File: config.mk
export PLATFORM = ihp-sg13g2
export DESIGN_NAME = lcd_bus_decoder
export DESIGN_NICKNAME = d
export VERILOG_FILES = /design/src/rtl/lcd_bus_decoder.sv
export SDC_FILE = /design/constraint.sdc
export NUM_CORES = 1
export LEC_CHECK = 0
export ABC_AREA = 1
export BUFFER_PORTS_ARGS = -buffer_cell sg13g2_buf_1
export CAP_MARGIN = 10
export CORE_AREA = 18 18 454 326
export DETAILED_ROUTE_END_ITERATION = 16
export DIE_AREA = 0 0 472 344
export HOLD_SLACK_MARGIN = 0.08
export MAX_ROUTING_LAYER = Metal4
export PLACE_DENSITY = 0.46
export SLEW_MARGIN = 0
export SYNTH_ARGS = -nofsm -noshare
export SYNTH_HDL_FRONTEND = slang
export SYNTH_SLANG_ARGS = --single-unit
File: constraint.sdc
create_clock -name clk -period 2.2 [get_ports clk]
set_clock_uncertainty 0.1 [all_clocks]
set_input_delay 0.44 -clock clk [delete_from_list [all_inputs] [get_ports clk]]
set_output_delay 0.44 -clock clk [all_outputs]
set_load 0.1 [all_outputs]
File: src/rtl/lcd_bus_decoder.sv
// Receive side of an HD44780-style 8-bit LCD write bus: decodes command/data strobes
// into a 2x16 shadow character buffer plus cursor, entry-mode and display state.
module lcd_bus_decoder #(
  parameter int unsigned SYNC_STAGES = 2,
  parameter int unsigned MIN_E_HIGH  = 4,
  parameter logic [7:0]  BLANK_CHAR  = 8'h20
) (
  input  logic       clk,
  input  logic       rst,
  input  logic       rs,
  input  logic       e,
  input  logic [7:0] data,
  input  logic [4:0] rd_addr,
  output logic [7:0] rd_data,
  output logic [4:0] cursor,
  output logic       display_on,
  output logic       busy,
  output logic       cmd_valid,
  output logic       char_valid,
  output logic [7:0] last_byte,
  output logic       overrun,
  output logic       addr_err
);

  localparam int unsigned HW = $clog2(MIN_E_HIGH + 1);
  localparam logic [HW-1:0] HI_MAX = HW'(MIN_E_HIGH);

  typedef enum logic [1:0] {IDLE, DECODE, CLEAR} state_t;

  state_t      state_q, state_d;
  logic [9:0]  sync_q [SYNC_STAGES];
  logic        rs_s, e_s, e_d;
  logic [7:0]  data_s;
  logic [HW-1:0] hi_cnt;
  logic        strobe;
  logic        cap_rs;
  logic [7:0]  cap_data;
  logic [4:0]  clr_idx, clr_d, cursor_d;
  logic        inc_mode, inc_d, disp_d, aerr_d;
  logic        we;
  logic [4:0]  waddr;
  logic [7:0]  wdata;
  logic [7:0]  mem [32];

  // rs, e and data share one pipeline so they stay cycle-aligned
  always_ff @(posedge clk or posedge rst) begin
    if (rst) begin
      for (int unsigned i = 0; i < SYNC_STAGES; i++) sync_q[i] <= '0;
    end else begin
      sync_q[0] <= {rs, e, data};
      for (int unsigned i = 1; i < SYNC_STAGES; i++) sync_q[i] <= sync_q[i-1];
    end
  end

  assign {rs_s, e_s, data_s} = sync_q[SYNC_STAGES-1];

  always_ff @(posedge clk or posedge rst) begin
    if (rst) begin
      hi_cnt <= '0;
      e_d    <= 1'b0;
    end else begin
      e_d <= e_s;
      if (!e_s)                hi_cnt <= '0;
      else if (hi_cnt != HI_MAX) hi_cnt <= hi_cnt + 1'b1;
    end
  end

  assign strobe = e_d && !e_s && (hi_cnt == HI_MAX);

  // The clear command blanks index 0 in its decode cycle, so busy spans exactly 32 cycles
  always_comb begin
    state_d    = state_q;
    clr_d      = clr_idx;
    cursor_d   = cursor;
    inc_d      = inc_mode;
    disp_d     = display_on;
    aerr_d     = addr_err;
    we         = 1'b0;
    waddr      = clr_idx;
    wdata      = BLANK_CHAR;
    busy       = 1'b0;
    cmd_valid  = 1'b0;
    char_valid = 1'b0;
    case (state_q)
      IDLE: if (strobe) state_d = DECODE;
      DECODE: begin
        state_d = IDLE;
        if (cap_rs) begin
          char_valid = 1'b1;
          we         = 1'b1;
          waddr      = cursor;
          wdata      = cap_data;
          cursor_d   = inc_mode ? cursor + 5'd1 : cursor - 5'd1;
        end else begin
          cmd_valid = 1'b1;
          if (cap_data[7]) begin
            if (cap_data[6:4] == 3'b000)      cursor_d = {1'b0, cap_data[3:0]};
            else if (cap_data[6:4] == 3'b100) cursor_d = {1'b1, cap_data[3:0]};
            else                              aerr_d   = 1'b1;
          end else if (cap_data[6:4] != 3'b000) begin
            cursor_d = cursor;
          end else if (cap_data[3]) begin
            disp_d = cap_data[2];
          end else if (cap_data[2]) begin
            inc_d = cap_data[1];
          end else if (cap_data[1]) begin
            cursor_d = '0;
          end else if (cap_data[0]) begin
            cursor_d = '0;
            busy     = 1'b1;
            we       = 1'b1;
            waddr    = '0;
            clr_d    = 5'd1;
            state_d  = CLEAR;
          end
        end
      end
      CLEAR: begin
        busy  = 1'b1;
        we    = 1'b1;
        waddr = clr_idx;
        clr_d = clr_idx + 5'd1;
        if (clr_idx == 5'd31) state_d = IDLE;
      end
      default: state_d = IDLE;
    endcase
  end

  always_ff @(posedge clk or posedge rst) begin
    if (rst) begin
      state_q    <= CLEAR;
      clr_idx    <= '0;
      cursor     <= '0;
      inc_mode   <= 1'b1;
      display_on <= 1'b0;
      addr_err   <= 1'b0;
      overrun    <= 1'b0;
      cap_rs     <= 1'b0;
      cap_data   <= '0;
      last_byte  <= '0;
      rd_data    <= '0;
    end else begin
      state_q    <= state_d;
      clr_idx    <= clr_d;
      cursor     <= cursor_d;
      inc_mode   <= inc_d;
      display_on <= disp_d;
      addr_err   <= aerr_d;
      rd_data    <= mem[rd_addr];
      if (strobe && state_q != IDLE) overrun <= 1'b1;
      if (strobe && state_q == IDLE) begin
        cap_rs   <= rs_s;
        cap_data <= data_s;
      end
      if (state_q == DECODE) last_byte <= cap_data;
    end
  end

  always_ff @(posedge clk) begin
    if (we) mem[waddr] <= wdata;
  end

endmodule

Yosys cells after proc, flatten, opt, wreduce, memory -nomap -nowiden
Memory sizes are Yosys's and may differ from the RTL's. A register that Yosys moved wholly into a read port is not among the register bits.
Index checks and enable logic that the tools add are counted.

operators by class
  add/subtract/negate cells = 4
  eq/ne operators = 20
  multiplexer cells = 56
  bitwise logic cells = 6
  reductions and logical operators = 17

operator list
  cell                 number
  $mux 5               25
  $mux 2               9
  $ne 2x2->1 const B   9
  $mux 8               2
  $mux 1               14
  $reduce_and 6->1     2
  $add 5x1->5 const B  2
  $pmux 5 s2           1
  $reduce_and 5->1     2
  $reduce_and 8->1     1
  $eq 3x3->1 const B   2
  $mux 3               2
  $ne 3x2->1 const B   2
  $ne 3x3->1 const B   2
  $not 1->1            6
  $pmux 2 s3           1
  $eq 5x5->1 const B   1
  $sub 5x1->5 const B  1
  $logic_and 1x1->1    4
  $ne 4x2->1 const B   1
  $pmux 1 s2           2
  $reduce_bool 2->1    2
  $reduce_bool 4->1    1
  $add 3x1->3 const B  1
  other kinds (8)      8

storage, ports and cells
  bits in registers = 57
  bits in writable memories = 256
  input bits = 17
  output and inout bits = 27
  logic and storage cells = 118
  memories = 1

memories
  memory  depth  bits a word  read ports  clocked after memory_dff  write ports  line  source
  mem     32     8            1           1                         1            43    logic [7:0] mem [32];

Depth between registers and ports, before layout
Gate-level depths: netlist (run 1).

  depth after elaboration = 10
  depth in mapped cells = 14
  depth with buffers taken out = 11

Least setup slack after synthesis (run 1)
OpenSTA, ideal clock, no wires.

  kind = flip-flop to output port
  from = register state_q[0]
  to = output port cmd_valid
  arrival = 1.119 ns
  data required time = 1.660 ns
  setup slack = 0.541 ns
  stages on the path, launching flop included = 5
  path buffers = 2
  cells stage by stage = dfrbpq_1 > nand2_2 > buf_8 > buf_1 > nor2_1

on the way
  word-level cells in the longest chain between the ends = 2

ends and longest elaborated chain
  item                      line  source
  start: declaration        30    state_t state_q, state_d;
  start signal: assignment  143   state_q <= state_d;
  $eq 2x1->1                84    case (state_q)
  $mux 1                    84
  end: declaration          18    output logic cmd_valid,

Every way passes these cells.

Worst setup path in the final report (run 1)
  from = register cap_data[4]
  to = memory mem[18][5]

on the way
  word-level cells in the longest chain between the ends = 7
  elaborated cells between the ends (all ways) = 11

ends and longest elaborated chain
  item                          line  source
  start: declaration            37    logic [7:0] cap_data;
  start signal: assignment      153   cap_data <= data_s;
  $reduce_bool 3->1 *           100   end else if (cap_data[6:4] != 3'b000) begin
  $mux 1                        100
  $mux 1                        96    if (cap_data[7]) begin
  $mux 1                        88    if (cap_rs) begin
  $pmux 1 s2                    84
  $mux 1                        160   if (we) mem[waddr] <= wdata;
  $mux 1 (implied by the code)  160
  end: declaration              43

Mark *: on every way between the ends. The rest lies on a longest branch, timed or not.

==> results.sh, run 1 <==
export IMPL_die_h_um=344
export IMPL_p_comb_share_pct=4.0
export IMPL_die_area_um2=162000
export IMPL_drcViolationCount=0
export IMPL_grt_pass1_wl_um=109000
export IMPL_regArea_um2=15700
export IMPL_syn_inst=1989
export IMPL_syn_to_final_growth_pct=17.7
export IMPL_synthTopCellsByCount="nand2_1 (584), nand3_1 (372), dfrbpq_1 (321)"
export IMPL_finalMaxSlewViolations=0
export IMPL_fin_nets=2497
export IMPL_timing_final_ws_setup_ns=0.221
export IMPL_cts_tree="built"
export IMPL_drive_above_1_share_pct=7.40
export IMPL_total_power_mw=14.2
export IMPL_r2r_start="cap_data[4]$_DFFE_PP0P_"
export IMPL_r2r_cells=11
export IMPL_muxShareOfSynthArea_pct=0
export IMPL_critPathCaptureType="flip-flop"
export IMPL_detail_route_antenna_nets=0
export IMPL_whs_ns=0.0910
export IMPL_dpl_cell_count=2416
export IMPL_slew_headroom_pct=82.1
export IMPL_yosys_area_top_type="dfrbpq_1"
export IMPL_leakage_nw=6250
export IMPL_overflow=0
export IMPL_min_to="data_s[2]$_DFF_PP0_"
export IMPL_dp_worst_setup_slack_ns=0.105
export IMPL_min_path_cells=0
export IMPL_yosys_top_cells_area="dfrbpq_1 (52%), nand2_1 (14%), nand3_1 (11%), o21ai_1 (3.7%), a21oi_1 (3.6%)"
export IMPL_cts_sinks=321
export IMPL_cp_slowest_cell="nor2_2"
export IMPL_clockBufferDepth=3
export IMPL_hold_viol=0
export IMPL_period_needed_ns=1.98
export IMPL_cp_slowest_stage_delay_ns=0.35
export IMPL_yosysUniqueCellTypes=29
export IMPL_r2r_end="mem[18][5]$_DFFE_PP_"
export IMPL_synth_top_area_share_pct=51.8
export IMPL_worstPathRequired_ns=2.26
export IMPL_status="finished, final reports clean"
export IMPL_vdd_drop_max_mv=16.5
export IMPL_intPower_mw=11.9
export IMPL_power_switching_mw=2.37
export IMPL_synthSimpleGateAreaFrac_pct=30.5
export IMPL_fin_area_um2=35700
export IMPL_drtPass1Iterations=5
export IMPL_fin_cells=2487
export IMPL_wirelength_um=73100
export IMPL_io_pin_count=44
export IMPL_synthXorXnorAreaFrac_pct=0.0956
export IMPL_gp_congestion=0.567
export IMPL_antenna_found_initial=0
export IMPL_ys_seq_elements=321
export IMPL_synth_area_um2=30400
export IMPL_fanout_violations=0
export IMPL_synth_ff_type="dfrbpq_1"
export IMPL_root_buffer="buf_16"
export IMPL_multiInputGateArea_um2=11800
export IMPL_cts_buffers=50
export IMPL_dpl_cell_area_um2=32900
export IMPL_crit_chain="nor2_2 -> nand2_2 -> nor2b_2 -> nand2_2 -> nand3_1 -> nand3_1 -> nor2_2 -> buf_4 -> buf_1 -> nand3_1 -> nand2_1"
export IMPL_core_area_um2=133000
export IMPL_hold_path_class="reg -> reg"
export IMPL_fp_row_count=81
export IMPL_nFillCells=9188
export IMPL_startpoint_type="flip-flop"
export IMPL_p_clk_share_pct=40.4
export IMPL_synth_most_common_cell="nand2_1"
export IMPL_grt_pass1_vias=15000
export IMPL_taps=0
export IMPL_cp_max_fo=8
export IMPL_rsz0062_at_grt="no"
export IMPL_syn_avg_cell_area_um2=15.3
export IMPL_drv_cap=0
export IMPL_p_sw_share_pct=16.6
export IMPL_portBuffers=43
export IMPL_fin_crit_sh_pct=90.0
export IMPL_num_antenna_cells=0
export IMPL_vias_per_cell=5.63
export IMPL_synth_compound_area_share_pct=8.16
export IMPL_num_vias=14000
export IMPL_hold_start="sync_q[12]$_DFF_PP0_"
export IMPL_finalSetupViolCount=0
export IMPL_initial_utilization_pct=22.8
export IMPL_worst_slew_pin_slew_ns=0.448
export IMPL_cp_arrival_ns=2.04
export IMPL_reg2reg_slack_ns=0.22
export IMPL_totalNegativeSetupSlack_ns=0
export IMPL_power_density_nw_per_um2=398
export IMPL_ys_warn_count=1
export IMPL_die_x_um=472
export IMPL_yosysSeqAreaShare_pct=51.8
export IMPL_cts_reportedPaths_clkPinSlew_ns=0.03
export IMPL_final_util_pct=26.8
export IMPL_dp_hpwl_um=57200
export IMPL_grt_start_max_net_pins=9
export IMPL_critPathKind="reg -> reg"
export IMPL_h_tree_depth=3
export IMPL_fmax_mhz=505
export IMPL_clk_latency_ns=0.28
export IMPL_synth_comb_area_leader="simple AND/OR/NAND/NOR gates"
export IMPL_wire_per_inst_um=29.4
export IMPL_crit_top_cell="nand3_1"
export IMPL_grt_use_total_pct=8.10
export IMPL_drt_iter0_markers=552
export IMPL_seq_power_share_pct=55.6
==> kinds of logic after synthesis <==
group	count (synthesis)
other	1
XOR/XNOR	2
AO/OA/AOI/OAI	266
flip-flops	321
AND/OR/NAND/NOR	1132
buffers and inverters	267
==> layout by cell type (no fill, tap or decap), drive strengths merged <==
cell	n
nand2	622
buf	382
nand3	372
dfrbpq	321
tiehi	256
o21ai	124
a21oi	123
inv	118
nand2b	64
nor2	52
a21o	14
nor3	11
dlygate4sd3	10
nor2b	8
a22oi	5
xnor2	2
and2	1
nand4	1
nor4	1
==> power groups by stage <==
stage | clock [mW] | sequential (mW) | combinational (mW)
final | 5.75 | 7.92 | 0.564
after global routing | 6.04 | 7.92 | 0.628
after CTS | 5.83 | 7.92 | 0.561
after detailed placement | 0 | 7.98 | 0.549
after global placement | 0 | 7.98 | 0.548
after floorplan | 0 | 8.05 | 0.299
==> critical path: cells and delay by family, from the launching register on <==
| family | cells | cell delay, ns |
|---|---|---|
| buffers and inverters | 2 | 0.38 |
| DFF | 1 | 0.18 |
| and+or+nand+nor | 9 | 1.21 |
==> worst max-delay path by stage <==
stage                       startpoint                    to  cells after the start
2_1_floorplan                      rst  addr_err$_DFFE_PP0P_                      1
5_1_grt         state_q[0]$_DFFE_PP0P_  mem[12][2]$_DFFE_PP_                     11
4_1_cts             cap_rs$_DFFE_PP0P_  mem[15][1]$_DFFE_PP_                     12
3_5_place_dp        cap_rs$_DFFE_PP0P_  mem[15][1]$_DFFE_PP_                     12
3_3_place_gp                rd_addr[2]  rd_data[5]$_DFF_PP0_                     10
6_report       cap_data[4]$_DFFE_PP0P_  mem[18][5]$_DFFE_PP_                     11
==> flip-flops by register name (all words and copies together) (netlist names), 2 cells and up <==
register	flops
sync_q	10
data_s	8
mem	256
clr_idx	5
hi_cnt	3
cursor	5
rd_data	8
state_q	2
cap_data	8
last_byte	8
==> cell type report <==
class	count	area share [%]
tie	256	5.20
multi-input combinational	1400	32.9
sequential	321	44.0
timing repair buffer	334	8.66
clock buffer	58	7.36
clock inverter	1	0.0152
inverter	117	1.87
==> layer usage <==
layer | up-vias | global-route usage, % | wire length [um]
Metal2 | 6324 | 12.4 | 34000
Metal1 | 7483 | - | -
Metal4 | 0 | 0.0285 | 1110
Metal3 | 199 | 11.1 | 38000
Metal5 | - | - | 0
==> repair_timing <==
action | 4_1_cts | 5_1_grt
setup buffers | 0 | 2
gates resized for setup | 0 | 0
hold endpoints to repair | 9 | 1
hold buffers | 9 | 1
endpoints found under the setup margin | 0 | 24
Note: power is estimated with default switching activity, not from simulation.
==> run 2, diff against run 1 <==
--- a/config.mk
+++ b/config.mk
@@ -5,12 +5,11 @@
 export SDC_FILE = /design/constraint.sdc
 export NUM_CORES = 1
 export LEC_CHECK = 0
-export ABC_AREA = 1
 export BUFFER_PORTS_ARGS = -buffer_cell sg13g2_buf_1
 export CAP_MARGIN = 10
-export CORE_AREA = 18 18 454 326
+export CORE_AREA = 18 18 428 309
 export DETAILED_ROUTE_END_ITERATION = 16
-export DIE_AREA = 0 0 472 344
+export DIE_AREA = 0 0 446 327
 export HOLD_SLACK_MARGIN = 0.08
 export MAX_ROUTING_LAYER = Metal4
 export PLACE_DENSITY = 0.46
==> run 2 against run 1 <==
Effect of this change:
- non-clock buffer count shrank 155
- final area decreased by 11%
- sequential power about the same
- maximum frequency down 3.4%
- largest cell class unchanged
- critical path depth is 5 lower
- clock-buffer cell count did not move
- flip-flop and latch count unchanged
- first-iteration DRC count shrank 31%
- worst hold slack lost 0.00078 ns
- sequential share of layout area increased by 5.3 points
- wire length down 26%
==> results.sh, run 2 <==
export IMPL_num_antenna_cells=0
export IMPL_critPathCaptureType="output pin"
export IMPL_grt_start_max_net_pins=9
export IMPL_largestRegisters="mem: 256 flops, sync_q: 10 flops"
export IMPL_drcViolationCount=0
export IMPL_clockBufferDepth=3
export IMPL_yosysUniqueCellTypes=32
export IMPL_leakage_nw=5560
export IMPL_worst_slew_pin_slew_ns=0.606
export IMPL_layout_common_cells="dfrbpq_1 (321), mux2_1 (291), tiehi (256), buf_1 (133), mux4_1 (75)"
export IMPL_cts_sinks=321
export IMPL_synth_most_common_cell="dfrbpq_1"
export IMPL_hold_viol=0
export IMPL_gp_congestion=0.543
export IMPL_root_buffer="buf_16"
export IMPL_wirelength_um=54300
export IMPL_totalNegativeSetupSlack_ns=0
export IMPL_dp_hpwl_um=41000
export IMPL_die_x_um=446
export IMPL_fmax_mhz=488
export IMPL_critPathKind="reg -> out"
export IMPL_wire_per_inst_um=38.6
export IMPL_multiInputGateArea_um2=10100
export IMPL_grt_pass1_vias=9750
export IMPL_period_needed_ns=2.05
export IMPL_synth_area_um2=26900
export IMPL_ys_seq_elements=321
export IMPL_dpl_cell_count=1346
export IMPL_slew_headroom_pct=75.8
export IMPL_vdd_drop_max_mv=5.35
export IMPL_antenna_found_initial=0
export IMPL_final_common_cell="dfrbpq_1"
export IMPL_synth_ff_type="dfrbpq_1"
export IMPL_syn_inst=1027
export IMPL_regArea_um2=15700
export IMPL_fin_nets=1415
export IMPL_syn_avg_cell_area_um2=26.2
export IMPL_cp_max_fo=7
export IMPL_p_clk_share_pct=40.6
export IMPL_status="finished, final reports clean"
export IMPL_yosysSeqAreaShare_pct=58.5
export IMPL_grt_use_total_pct=6.73
export IMPL_detail_route_antenna_nets=0
export IMPL_crit_start="cap_data[5]$_DFFE_PP0P_"
export IMPL_hold_start="sync_q[16]$_DFF_PP0_"
export IMPL_top_register="mem"
export IMPL_overflow=0
export IMPL_largest_reg_flops=256
export IMPL_postCtsSetupBuffers=0
export IMPL_fp_row_count=76
export IMPL_finalMaxSlewViolations=0
export IMPL_drtPass1Iterations=4
export IMPL_cts_reportedPaths_clkPinSlew_ns=0.02
export IMPL_syn_to_final_growth_pct=18.8
export IMPL_drive_above_1_share_pct=7.90
export IMPL_core_area_um2=118000
export IMPL_fanout_violations=0
export IMPL_startpoint_type="flip-flop"
export IMPL_taps=0
export IMPL_rsz0062_at_grt="no"
export IMPL_nFillCells=7649
export IMPL_cts_buffers=50
export IMPL_die_h_um=327
export IMPL_cp_arrival_ns=1.51
export IMPL_drt_iter0_markers=379
export IMPL_finalSetupViolCount=0
export IMPL_synth_top_area_share_pct=58.5
export IMPL_r2r_start="cap_data[5]$_DFFE_PP0P_"
export IMPL_initial_utilization_pct=22.9
export IMPL_fin_cells=1405
export IMPL_power_switching_mw=2.14
export IMPL_clk_latency_ns=0.28
export IMPL_seq_power_share_pct=56.2
export IMPL_num_vias=8569
export IMPL_intPower_mw=11.9
export IMPL_yosys_area_top_type="dfrbpq_1"
export IMPL_vias_per_cell=6.10
export IMPL_power_density_nw_per_um2=441
export IMPL_fin_crit_sh_pct=93.1
export IMPL_h_tree_depth=3
export IMPL_die_area_um2=146000
export IMPL_grt_pass1_wl_um=79500
export IMPL_worstPathRequired_ns=1.66
export IMPL_cts_tree="built"
export IMPL_p_sw_share_pct=15.2
export IMPL_ys_warn_count=1
export IMPL_drv_cap=0
export IMPL_p_comb_share_pct=3.2
export IMPL_portBuffers=43
export IMPL_synthTopCellsByCount="dfrbpq_1 (321), mux2_1 (291), mux4_1 (75)"
export IMPL_io_pin_count=44
export IMPL_hold_path_class="reg -> reg"
export IMPL_yosys_top_cells_area="dfrbpq_1 (59%), mux2_1 (20%), mux4_1 (11%), buf_1 (1.9%), nand2_1 (1.2%)"
run 2: cell types whose count changed after synthesis, sizes merged, moves of 35 or more:
cell	previous run	this run
a21oi	123	12
buf	150	115
inv	117	18
mux2	0	291
mux4	0	75
nand2	622	50
nand2b	64	5
nand3	372	18
o21ai	124	20
run 2: path summary, 6_finish.rpt:
check,slack [ns],cells past startpoint,endpoint
worst max-delay path,0.15,6,busy
worst min-delay path,0.09,0,data_s[6]$_DFF_PP0_
worst max register to register,0.22,6,mem[18][4]$_DFFE_PP_
worst min register to register,0.09,0,data_s[6]$_DFF_PP0_
max in group asynchronous,1.07,4,state_q[0]$_DFFE_PP0P_
min in group asynchronous,0.41,2,cursor[2]$_DFFE_PP0P_
run 2: metal layers:
metal / wire length, um / vias up / global-route usage, %
Metal1: - / 4548 / -
Metal3: 28100 / 61 / 9.41
Metal5: 0 / - / -
Metal2: 25800 / 3960 / 10.1
Metal4: 379 / 0 / 0
run 2: worst max-delay path, stage by stage (launching register included):
cell	delay, ns
dfrbpq_1	0.22
or4_1	0.25
nor4_2	0.20
buf_2	0.17
a21oi_1	0.17
inv_2	0.09
buf_8	0.12
run 2: power groups by stage:
stage	Sequential, mW	Clock, mW	Combinational (mW)
global placement	7.96	0	0.454
global route	7.90	6.00	0.495
finish	7.90	5.71	0.456
floorplan	7.98	0	0.354
CTS	7.90	5.78	0.454
detailed placement	7.96	0	0.452
run 2: cell type report:
cell class | count | share of cell area [%]
inverter | 18 | 0.313
clock buffer | 58 | 8.24
tie | 256 | 5.82
clock inverter | 1 | 0.0171
timing repair buffer | 179 | 4.79
sequential | 321 | 49.3
multi-input combinational | 572 | 31.5
run 2: kinds of logic after synthesis:
family          Yosys count  synth area share (%)
xor+xnor                  4                 0.216
flops                   321                  58.5
mux                     366                  30.3
buf+inv                 133                  4.04
other cells               1                0.0270
compound gates           58                  2.23
simple gates            144                  4.70
run 2: metrics by stage:
stage          total power [mW]  cell area [um^2]  hold WS (ns)  worst slack, ns  util, %
2_1_floorplan              8.33             28700        0.0836            0.315        -
3_3_place_gp               8.42             29300        0.0839            0.114     24.9
3_5_place_dp               8.42             29300        0.0842            0.127     24.9
4_1_cts                    14.1             31900        0.0809           0.0408     27.1
5_1_grt                    14.4             31900        0.0822         0.000489     27.1
6_report                   14.1             31900        0.0902            0.151     27.1
run 2: repair_timing:
action	CTS	global route
pin swaps	0	1
hold buffers	0	0
endpoints found under the hold margin	0	0
setup endpoints to repair	1	2
resized for setup	3	1
cloned	0	0
